**config.mk**
```make
export PLATFORM = ihp-sg13g2
export DESIGN_NAME = hazard_unit
export DESIGN_NICKNAME = d
export VERILOG_FILES = /design/src/rtl/riscv_pkg.sv /design/src/rtl/hazard_src_decode.sv /design/src/rtl/hazard_unit.sv
export SDC_FILE = /design/constraint.sdc
export NUM_CORES = 1
export LEC_CHECK = 0
export BUFFER_PORTS_ARGS = -buffer_cell sg13g2_buf_4
export CORE_MARGIN = 22
export CORE_UTILIZATION = 51
export CTS_BUF_LIST = sg13g2_buf_4 sg13g2_buf_8
export DETAILED_ROUTE_END_ITERATION = 12
export PLACE_DENSITY = 0.82
export SLEW_MARGIN = 20
export SYNTH_ARGS = -nofsm -noshare
export SYNTH_HDL_FRONTEND = slang
export SYNTH_SLANG_ARGS = --single-unit
```
**constraint.sdc**
```tcl
create_clock -name CLK -period 1.7 [get_ports CLK]
set_input_delay 0 -clock CLK [delete_from_list [all_inputs] [get_ports CLK]]
set_output_delay 0 -clock CLK [all_outputs]
set_load 0.01 [all_outputs]
```
**src/rtl/riscv_pkg.sv**
```systemverilog
// Shared RV32I definitions: base opcodes and the hazard controller state encoding.
package riscv_pkg;
  localparam logic [6:0] OP_R      = 7'b0110011;
  localparam logic [6:0] OP_IMM    = 7'b0010011;
  localparam logic [6:0] OP_LOAD   = 7'b0000011;
  localparam logic [6:0] OP_STORE  = 7'b0100011;
  localparam logic [6:0] OP_BRANCH = 7'b1100011;
  localparam logic [6:0] OP_LUI    = 7'b0110111;
  localparam logic [6:0] OP_AUIPC  = 7'b0010111;
  localparam logic [6:0] OP_JAL    = 7'b1101111;
  localparam logic [6:0] OP_JALR   = 7'b1100111;

  typedef enum logic {RUN, SQUASH} hz_state_t;
endpackage

```
**src/rtl/hazard_src_decode.sv**
```systemverilog
// Extracts register-usage information from the instruction in IF/ID.
module hazard_src_decode
  import riscv_pkg::*;
(
  input  logic [31:0] instr,
  output logic        uses_rs1,
  output logic        uses_rs2,
  output logic        is_load,
  output logic [4:0]  rd,
  output logic [4:0]  rs1,
  output logic [4:0]  rs2
);
  logic [6:0] opcode;
  logic       unused_bits;

  assign opcode      = instr[6:0];
  assign rs1         = instr[19:15];
  assign rs2         = instr[24:20];
  assign unused_bits = ^{instr[31:25], instr[14:12]};

  always_comb begin
    uses_rs1 = 1'b0;
    uses_rs2 = 1'b0;
    is_load  = 1'b0;
    rd       = 5'd0;
    case (opcode)
      OP_R:      begin uses_rs1 = 1'b1; uses_rs2 = 1'b1; rd = instr[11:7]; end
      OP_IMM:    begin uses_rs1 = 1'b1; rd = instr[11:7]; end
      OP_LOAD:   begin uses_rs1 = 1'b1; is_load = 1'b1; rd = instr[11:7]; end
      OP_STORE:  begin uses_rs1 = 1'b1; uses_rs2 = 1'b1; end
      OP_BRANCH: begin uses_rs1 = 1'b1; uses_rs2 = 1'b1; end
      OP_JALR:   begin uses_rs1 = 1'b1; rd = instr[11:7]; end
      OP_LUI, OP_AUIPC, OP_JAL: rd = instr[11:7];
      default:   ;
    endcase
  end
endmodule

```
**src/rtl/hazard_unit.sv**
```systemverilog
// Five-stage pipeline hazard controller: load-use bubbles, branch squash and memory freeze.
module hazard_unit
  import riscv_pkg::*;
#(
  parameter int BRANCH_PENALTY = 1
) (
  input  logic        CLK,
  input  logic        RESET,
  input  logic [31:0] instr_id,
  input  logic        branch_taken_ex,
  input  logic        mem_busy,
  output logic        HZRDcontrol,
  output logic        pc_write,
  output logic        ifid_write,
  output logic        ifid_flush,
  output logic        idex_write,
  output logic [7:0]  stall_count
);
  hz_state_t  state;
  logic [1:0] sq_left;
  logic [4:0] ex_rd;
  logic       ex_is_load;

  logic       uses_rs1, uses_rs2, is_load;
  logic [4:0] rd, rs1, rs2;
  logic       load_use;

  hazard_src_decode u_dec (
    .instr    (instr_id),
    .uses_rs1 (uses_rs1),
    .uses_rs2 (uses_rs2),
    .is_load  (is_load),
    .rd       (rd),
    .rs1      (rs1),
    .rs2      (rs2)
  );

  assign load_use = ex_is_load && (ex_rd != 5'd0) &&
                    ((uses_rs1 && rs1 == ex_rd) || (uses_rs2 && rs2 == ex_rd));

  always_comb begin
    HZRDcontrol = 1'b0;
    ifid_flush  = 1'b0;
    pc_write    = 1'b1;
    ifid_write  = 1'b1;
    idex_write  = 1'b1;
    if (RESET) begin
      HZRDcontrol = 1'b1;
      ifid_flush  = 1'b1;
      pc_write    = 1'b0;
      ifid_write  = 1'b0;
    end else if (mem_busy) begin
      pc_write   = 1'b0;
      ifid_write = 1'b0;
      idex_write = 1'b0;
    end else if (branch_taken_ex || state == SQUASH) begin
      HZRDcontrol = 1'b1;
      ifid_flush  = 1'b1;
    end else if (load_use) begin
      HZRDcontrol = 1'b1;
      pc_write    = 1'b0;
      ifid_write  = 1'b0;
    end
  end

  always_ff @(posedge CLK) begin
    if (RESET) begin
      state       <= RUN;
      sq_left     <= 2'd0;
      ex_rd       <= 5'd0;
      ex_is_load  <= 1'b0;
      stall_count <= 8'd0;
    end else begin
      if (!pc_write && stall_count != 8'hFF)
        stall_count <= stall_count + 8'd1;
      if (!mem_busy) begin
        if (branch_taken_ex) begin
          if (BRANCH_PENALTY > 1) begin
            state   <= SQUASH;
            sq_left <= 2'(BRANCH_PENALTY - 1);
          end else begin
            state   <= RUN;
          end
        end else if (state == SQUASH) begin
          sq_left <= sq_left - 2'd1;
          if (sq_left == 2'd1) state <= RUN;
        end
      end
      // A bubble into ID/EX must not look like a load to the next instruction.
      if (idex_write) begin
        ex_rd      <= HZRDcontrol ? 5'd0 : rd;
        ex_is_load <= HZRDcontrol ? 1'b0 : is_load;
      end
    end
  end
endmodule

```
==> flow_summary.yaml, run 1 <==
route:
  drc_errors: 0
  drt_iter0_drc: 103
  num_vias: 1136
  viasPerCell: 5.44
  antenna_left: 0
  routed_wl_um: 4560
  drtPass1Iterations: 4
  drt-wirelength-per-cell_um: 21.8
clock_network:
  cts_sinks: 17
  insertion_delay_ns: 0.19
  tritoncts: "done"
  path_clk_slew_ns: 0.04
  cts_made_buffers: 5
  clockRootBuffer: "buf_4"
  htree_levels: 2
  cts_buffer_depth: 2
layout:
  synthToLayoutAreaGrowth_pct: 39.6
  nets: 244
  drive_above_1_share_pct: 22.0
  utilization_pct: 74.9
  num_antenna_cells: 0
pwr:
  finalPower_uw: 870
  power.leakage_uw: 0.0794
  power.density_nw_per_um2: 303
  peakVddDrop_uv: 3980
timing:
  fmax_mhz: 721
  hold_slack_ns: 0.0221
  setup_viol: 0
  min_period_over_period_pct: 81.6
  fin_setup_tns_ns: 0
  fin_worst_skew_ns: 0.00832
  drv_slew: 0
  worst_pin_slew_ns: 0.326
  finalHoldViolations: 0
  drv_fanout: 0
  rsz0062_at_grt: "false"
  maxSlewHeadroom_pct: 87.0
  final.min_clock_period_ns: 1.39
floorplan:
  io-pin-count: 49
  die_h_um: 107
  die-area_sq_um: 11600
  coreArea_sq_um: 3830
  die_x_um: 107
  tapCellCount: 0
  num_rows: 16
  start_util_pct: 53.6
setup_path:
  required_ns: 1.70
  endpoint_kind: "primary output"
  cp.arrival_ns: 1.39
  cp-start-kind: "flip-flop"
  path_class: "reg -> out"
  crit_fanout: 4
logic_synthesis:
  netlist.area_leader.share_pct: 40.5
  ys_types: 26
  ys_ff_latch: 17
  synthFlopType: "dfrbpq_1"
  synth_warnings: 1
  seq_area_frac_synth_pct: 40.5
  syn-instance-count: 144
  synth.avg_cell_area_sq_um: 14.3
  synth_area_leaders: "dfrbpq_1 (41%), nor2_1 (5.6%), mux2_1 (5.3%)"
  syn_area_sq_um: 2060
  yosysTopAreaCell: "dfrbpq_1"
placement:
  port_buffers: 38
  dp_hpwl_um: 3860
  gp_congestion: 0.507
global_routing:
  grt_pass1_wl_um: 7350
  grt_usage_pct: 5.99
  grt_pass1_vias: 1172
  grt_start_max_net_pins: 8
  overflow: 0
  antenna_found_initial: 0
status:
  status: "complete, no violations"
worst_hold_path:
  hold_class: "in -> reg"
run:
  maxCapViolCount: 0
==> placed cells by master (no fill, tap or decap), drive strengths merged <==
cell	count
buf	45
inv	18
dfrbpq	17
tiehi	17
nor2	16
nand2	14
o21ai	12
a21oi	9
nor2b	7
xnor2	6
nand3	6
mux2	6
xor2	5
nand4	5
and2	5
a21o	5
dlygate4sd3	4
nor3	3
nor4	2
and4	2
and3	2
nand3b	1
nand2b	1
a221oi	1
==> cells in the mapped netlist (2+ instances only) <==
library cell,n
a21o_1,4
a21oi_1,8
and2_1,5
and3_1,2
and4_1,2
buf_1,3
dfrbpq_1,17
inv_1,15
mux2_1,6
nand2_1,14
nand3_1,6
nand4_1,5
nor2_1,16
nor2b_1,7
nor3_1,2
nor4_1,2
o21ai_1,12
xnor2_1,6
xor2_1,5
==> worst max-delay path, stage by stage (launching register included) <==
cell and delay [ns]:
dfrbpq_1 0.23, xnor2_1 0.11, and4_1 0.18, nand4_1 0.15
and2_1 0.15, o21ai_1 0.14, a21o_1 0.14, buf_4 0.09
==> cells by family (layout without fill, tap and decap cells) <==
kind of cell           after synthesis  after routing  share of synthesized area [%]
AO/OA/AOI/OAI                       27             27                           13.4
XOR/XNOR                            11             11                           7.77
buffers and inverters               18             67                           5.03
flip-flops                          17             17                           40.5
multiplexers                         6              6                           5.30
other                                1             17                          0.353
AND/OR/NAND/NOR                     64             64                           27.6
==> per-layer routing <==
layer	global-route usage (%)	routed length, um	part of all wire (%)	vias to the layer above
Metal2	16.5	2610	57	496
Metal3	8.22	1760	39	31
Metal4	0.438	173	3.8	2
Metal5	0	7	0.15	-
Metal1	-	-	-	607
==> registers in the layout (all words and copies together) (netlist names) <==
name	count
stall_count	8
ex_rd	5
sq_left	2
ex_is_load	1
state	1
==> through the flow <==
step | instance area [sq um] | setup slack (ns) | std cells
after floorplan | 2170 | 0.520 | 160
after global placement | 2720 | 0.393 | 197
after detailed placement | 2720 | 0.376 | 197
after CTS | 2870 | 0.312 | 209
after global routing | 2870 | 0.185 | 209
final | 2870 | 0.313 | 209
==> area by class of cell <==
| class | instances | area, sq um |
|---|---|---|
| flip-flops and latches | 17 | 833 |
| multi-input cells | 108 | 1110 |
| clock inverters | 3 | 16.3 |
| fillers | 178 | 962 |
| repair buffers | 44 | 631 |
| clock buffers | 5 | 72.6 |
| tie cells | 17 | 123 |
| inverters | 15 | 81.6 |
==> what timing repair did <==
item,in CTS,in global routing
endpoints found under the hold margin,4,0
resized for setup,0,0
hold buffers,4,0
setup buffers,0,0
==> report_power, final <==
part	switching, uW	internal, uW
Sequential	5.07	547
Clock	98.2	113
Combinational	45.9	59.8
Total	149	720
==> path summary, 6_finish.rpt <==
kind / startpoint / slack [ns] / cells after the start / endpoint
worst max-delay path: ex_rd[1]$_SDFFE_PP0P_ / 0.31 / 7 / HZRDcontrol
worst min-delay path: instr_id[7] / 0.02 / 3 / ex_rd[0]$_SDFFE_PP0P_
worst max register to register: ex_rd[1]$_SDFFE_PP0P_ / 0.35 / 6 / ex_rd[0]$_SDFFE_PP0P_
worst min register to register: ex_is_load$_SDFFE_PP0P_ / 0.28 / 2 / ex_is_load$_SDFFE_PP0P_
Note: power is estimated with default switching activity, not from simulation.
==> inputs of run 2 (changes only) <==
==> constraint.sdc (replaced) <==
create_clock -name CLK -period 1.4 [get_ports CLK]
set_input_delay 0 -clock CLK [delete_from_list [all_inputs] [get_ports CLK]]
set_output_delay 0 -clock CLK [all_outputs]
set_load 0.01 [all_outputs]
==> run 2 against run 1 <==
  * Cell area up 4.1%
  * Combinational power up 24%
  * Wire length up 8.7%
  * Sequential power up 22%
  * Via count up 8.3%
  * Final cell count up 6.7%
  * Flip-flop and latch count unchanged
  * Critical endpoint is now stall_count[3]$_SDFFE_PP0P_
==> flow_summary.yaml, run 2 (synthesis results as in run 1) <==
route:
  drt-wirelength-per-cell_um: 22.2
  viasPerCell: 5.52
  routed_wl_um: 4960
  num_vias: 1230
  drc_errors: 0
  drt_iter0_drc: 64
  antenna_left: 0
  drtPass1Iterations: 4
clock_network:
  htree_levels: 2
  path_clk_slew_ns: 0.04
  cts_sinks: 17
  cts_buffer_depth: 2
  insertion_delay_ns: 0.19
  tritoncts: "done"
  clockRootBuffer: "buf_4"
  cts_made_buffers: 5
placement:
  gp_congestion: 0.507
  dp_hpwl_um: 4060
  port_buffers: 38
pwr:
  power.density_nw_per_um2: 355
  peakVddDrop_uv: 5960
  power.leakage_uw: 0.0751
  swShare_pct: 17.2
  seqPwrFrac_pct: 63.4
  clock_power_share_pct: 24.2
  finalPower_uw: 1060
  p_sw_uw: 182
  p_int_uw: 877
  power_frac_comb_pct: 12.4
setup_path:
  cp.arrival_ns: 1.45
  critPathBufInv: 1
  cp-start-kind: "flip-flop"
  crit_slowest_cell: "a221oi_1"
  crit_fanout: 5
  required_ns: 1.46
  endpoint_kind: "flip-flop"
  crit_family: "compound AO/OA/AOI/OAI gates"
  slowest_delay_ns: 0.22
  path_cells: "nor4_1 -> a221oi_1 -> buf_1 -> nand4_1 -> a21o_2 -> a21oi_1 -> mux2_1"
  path_class: "reg -> reg"
floorplan:
  tapCellCount: 0
  num_rows: 16
  io-pin-count: 49
  die_x_um: 107
  start_util_pct: 53.6
  die-area_sq_um: 11600
  die_h_um: 107
  coreArea_sq_um: 3830
global_routing:
  grt_pass1_wl_um: 7790
  antenna_found_initial: 0
  overflow: 0
  grt_pass1_vias: 1221
  grt_start_max_net_pins: 8
  grt_usage_pct: 6.43
layout:
  top_regs: "stall_count: 8 flops, ex_rd: 5 flops, sq_left: 2 flops"
  synthToLayoutAreaGrowth_pct: 45.4
  layout_commonest_cell: "buf_4"
  drive_above_1_share_pct: 23.8
  regMostFlops: "stall_count"
  nets: 258
  num_antenna_cells: 0
  largest_register_ffs: 8
  layout_common_cells: "buf_4 (43), inv_1 (18), tiehi (17), nor2_1 (16), buf_1 (15)"
  utilization_pct: 78.0
timing:
  drv_slew: 0
  drv_fanout: 0
  rsz0062_at_grt: "true"
  fin_worst_skew_ns: 0.00706
  fmax_mhz: 723
  setup_viol: 0
  final.min_clock_period_ns: 1.38
  worst_pin_slew_ns: 0.312
  finalHoldViolations: 0
  min_period_over_period_pct: 98.8
  fin_setup_tns_ns: 0
  maxSlewHeadroom_pct: 87.6
run:
  maxCapViolCount: 0
worst_hold_path:
  hold_class: "in -> reg"
status:
  status: "complete, no violations"
-- run 2: cell count changes in the layout (fill, tap and decap cells not counted), sizes merged --
cell / change
buf: +14
-- run 2: final timing paths --
path | from | to | depth (start not counted) | slack (ns)
setup / recovery | ex_rd[1]$_SDFFE_PP0P_ | stall_count[3]$_SDFFE_PP0P_ | 7 | 0.02
setup reg to reg | ex_rd[1]$_SDFFE_PP0P_ | stall_count[3]$_SDFFE_PP0P_ | 7 | 0.02
hold reg to reg | ex_is_load$_SDFFE_PP0P_ | ex_is_load$_SDFFE_PP0P_ | 2 | 0.28
hold / removal | instr_id[7] | ex_rd[0]$_SDFFE_PP0P_ | 3 | 0.02
-- run 2: final cells by class --
cell class,instances,area [sq um]
sequential,17,840
clock inverter,3,16.3
fill,165,844
timing repair buffer,58,735
inverter,15,81.6
tie,17,123
clock buffer,5,72.6
multi-input combinational,108,1120
-- run 2: metrics by stage --
step | hold WS [ns] | cells | setup slack (ns) | cell area (sq um)
final | 0.0203 | 223 | 0.0169 | 2990
after global routing | 0.0180 | 223 | -0.0640 | 2990
after CTS | 0.0147 | 215 | 0.0262 | 2910
after detailed placement | 0.178 | 201 | 0.0776 | 2750
after global placement | 0.176 | 201 | 0.140 | 2750
after floorplan | 0.0773 | 160 | 0.220 | 2170
-- run 2: power groups by stage --
stage | Sequential (uW) | Clock [uW] | Combinational, uW
after detailed placement | 678 | 0 | 121
after CTS | 670 | 264 | 129
after global placement | 678 | 0 | 116
after floorplan | 678 | 0 | 48.0
after global routing | 671 | 290 | 143
final | 671 | 257 | 131
-- run 2: repair_timing --
action,CTS,global route
endpoints found under the hold margin,4,0
setup buffers,2,8
pin swaps,1,7
gates resized for setup,0,6
setup endpoints to repair,1,12
hold buffers,4,0
-- run 2: layer usage --
| layer | up-vias | GRT usage, % | wire (um) | part of all wire, % |
|---|---|---|---|---|
| Metal5 | - | 0 | 0 | 0 |
| Metal4 | 0 | 0 | 256 | 5.2 |
| Metal3 | 55 | 8.51 | 1850 | 37 |
| Metal2 | 539 | 18.6 | 2850 | 57 |
| Metal1 | 636 | - | - | - |
-- run 2: worst register-to-register path: stages, from the launching register on --
cell and delay [ns]:
dfrbpq_2 0.21, nor4_1 0.06, a221oi_1 0.22, buf_1 0.14
nand4_1 0.14, a21o_2 0.21, a21oi_1 0.11, mux2_1 0.18
==> inputs of run 3 (changes only) <==
==> constraint.sdc (replaced) <==
create_clock -name CLK -period 1.4 [get_ports CLK]
set_input_delay 0 -clock CLK [delete_from_list [all_inputs] [get_ports CLK]]
set_output_delay 0 -clock CLK [all_outputs]
set_load 0.05 [all_outputs]
==> run 3 against run 2 <==
  * Utilization fell by 0.28 points
  * Register-to-register slack improved by 0.04 ns
  * Via count fell by 0.24%
  * Critical path depth unchanged
  * Worst hold slack better by 0.0052 ns
  * Critical endpoint is now HZRDcontrol
==> flow_summary.yaml, run 3 (synthesis results as in run 1) <==
status:
  status: "complete, no violations"
clock_network:
  cts_made_buffers: 5
  tritoncts: "done"
  htree_levels: 2
  cts_sinks: 17
  cts_buffer_depth: 2
  insertion_delay_ns: 0.19
  clockRootBuffer: "buf_4"
  path_clk_slew_ns: 0.04
layout:
  num_antenna_cells: 0
  regMostFlops: "stall_count"
  synthToLayoutAreaGrowth_pct: 44.8
  largest_register_ffs: 8
  design_area_sq_um: 2980
  fill_cells: 166
  layout_commonest_cell: "buf_4"
  layout_common_cells: "buf_4 (42), inv_1 (18), tiehi (17), nor2_1 (16), dfrbpq_1 (16)"
  utilization_pct: 77.7
  multi_input_area_sq_um: 1130
  top_regs: "stall_count: 8 flops, ex_rd: 5 flops, sq_left: 2 flops"
  nets: 255
  register_area_sq_um: 835
  fin_cells: 220
  drive_above_1_share_pct: 23.2
route:
  routed-wl-metal3_um: 1890
  drtPass1Iterations: 4
  drt-wirelength-per-cell_um: 22.9
  routed_wl_um: 5040
  drt_iter0_drc: 68
  wirelength_metal2_um: 2770
  num_vias: 1227
  antenna_left: 0
  drc_errors: 0
  viasPerCell: 5.58
  wl_metal4_um: 372
pwr:
  swShare_pct: 19.0
  p_int_uw: 879
  power_frac_comb_pct: 14.4
  power.leakage_uw: 0.0758
  seqPwrFrac_pct: 61.8
  finalPower_uw: 1080
  power.density_nw_per_um2: 364
  p_sw_uw: 206
  peakVddDrop_uv: 5960
  clock_power_share_pct: 23.8
global_routing:
  overflow: 0
  grt_usage_pct: 6.43
  antenna_found_initial: 0
  grt_start_max_net_pins: 8
  grt_pass1_wl_um: 7790
  grt_pass1_vias: 1221
setup_path:
  cp-start-kind: "flip-flop"
  endpoint_kind: "primary output"
  slowest_delay_ns: 0.21
  crit_family: "simple AND/OR/NAND/NOR gates"
  crit_slowest_cell: "dfrbpq_2"
  crit_fanout: 4
  required_ns: 1.40
  path_cells: "xnor2_1 -> and4_1 -> nand4_1 -> and2_2 -> o21ai_1 -> a21o_1 -> buf_8"
  path_class: "reg -> out"
  cp.arrival_ns: 1.35
  critPathBufInv: 1
timing:
  maxSlewHeadroom_pct: 88.3
  worst_pin_slew_ns: 0.294
  min_period_over_period_pct: 96.6
  drv_fanout: 0
  drv_slew: 0
  fin_worst_skew_ns: 0.00947
  rsz0062_at_grt: "true"
  finalHoldViolations: 0
  hold_slack_ns: 0.0255
  fmax_mhz: 739
  final.min_clock_period_ns: 1.35
  setup_viol: 0
floorplan:
  start_util_pct: 53.6
  tapCellCount: 0
  coreArea_sq_um: 3830
  die_x_um: 107
  num_rows: 16
  io-pin-count: 49
  die-area_sq_um: 11600
  die_h_um: 107
placement:
  gp_congestion: 0.507
  dpl_cell_area_sq_um: 2750
  dp_hpwl_um: 4060
  dp.cells: 201
  port_buffers: 38
run:
  maxCapViolCount: 0
worst_hold_path:
  hold_class: "in -> reg"
-- run 3: per-stage QoR --
stage | worst slack (ns) | TNS, ns
floorplan | 0.0834 | 0
global placement | 0.140 | 0
detailed placement | 0.0776 | 0
CTS | 0.0181 | 0
global route | -0.0388 | -0.167
finish | 0.0476 | 0
-- run 3: timing repair --
action / in CTS / in global routing
gates resized for setup: 1 / 5
hold buffers: 4 / 0
hold endpoints to repair: 4 / 0
pin swaps: 1 / 10
endpoints found under the setup margin: 1 / 6
setup buffers: 2 / 6
-- run 3: final timing paths --
check,slack (ns),startpoint,cells after the start,to
worst max-delay path,0.05,ex_rd[1]$_SDFFE_PP0P_,7,HZRDcontrol
worst min-delay path,0.03,instr_id[7],3,ex_rd[0]$_SDFFE_PP0P_
worst max register to register,0.06,ex_rd[2]$_SDFFE_PP0P_,7,stall_count[3]$_SDFFE_PP0P_
worst min register to register,0.28,ex_is_load$_SDFFE_PP0P_,2,ex_is_load$_SDFFE_PP0P_
-- run 3: area by class of cell --
type | count | share of cell area [%]
Multi-Input combinational cell | 108 | 37.8
Sequential cell | 17 | 28.0
Timing Repair Buffer | 55 | 24.3
Tie cell | 17 | 4.14
Inverter | 15 | 2.74
Clock buffer | 5 | 2.44
Clock inverter | 3 | 0.548
-- run 3: per-layer routing --
layer / vias up / GRT usage (%) / part of all wire (%)
Metal5: - / 0 / 0
Metal4: 0 / 0 / 7.4
Metal3: 48 / 8.51 / 38
Metal2: 550 / 18.6 / 55
Metal1: 629 / - / -
-- run 3: power groups by stage --
stage	combinational (uW)	clock, uW	sequential [uW]
detailed placement	142	0	678
global route	168	290	671
global placement	137	0	678
finish	156	259	671
floorplan	59.5	0	688
CTS	150	265	670
-- run 3: worst min-delay path: stages --
cell	delay [ns]
buf_4	0.06
inv_1	0.04
o21ai_1	0.07
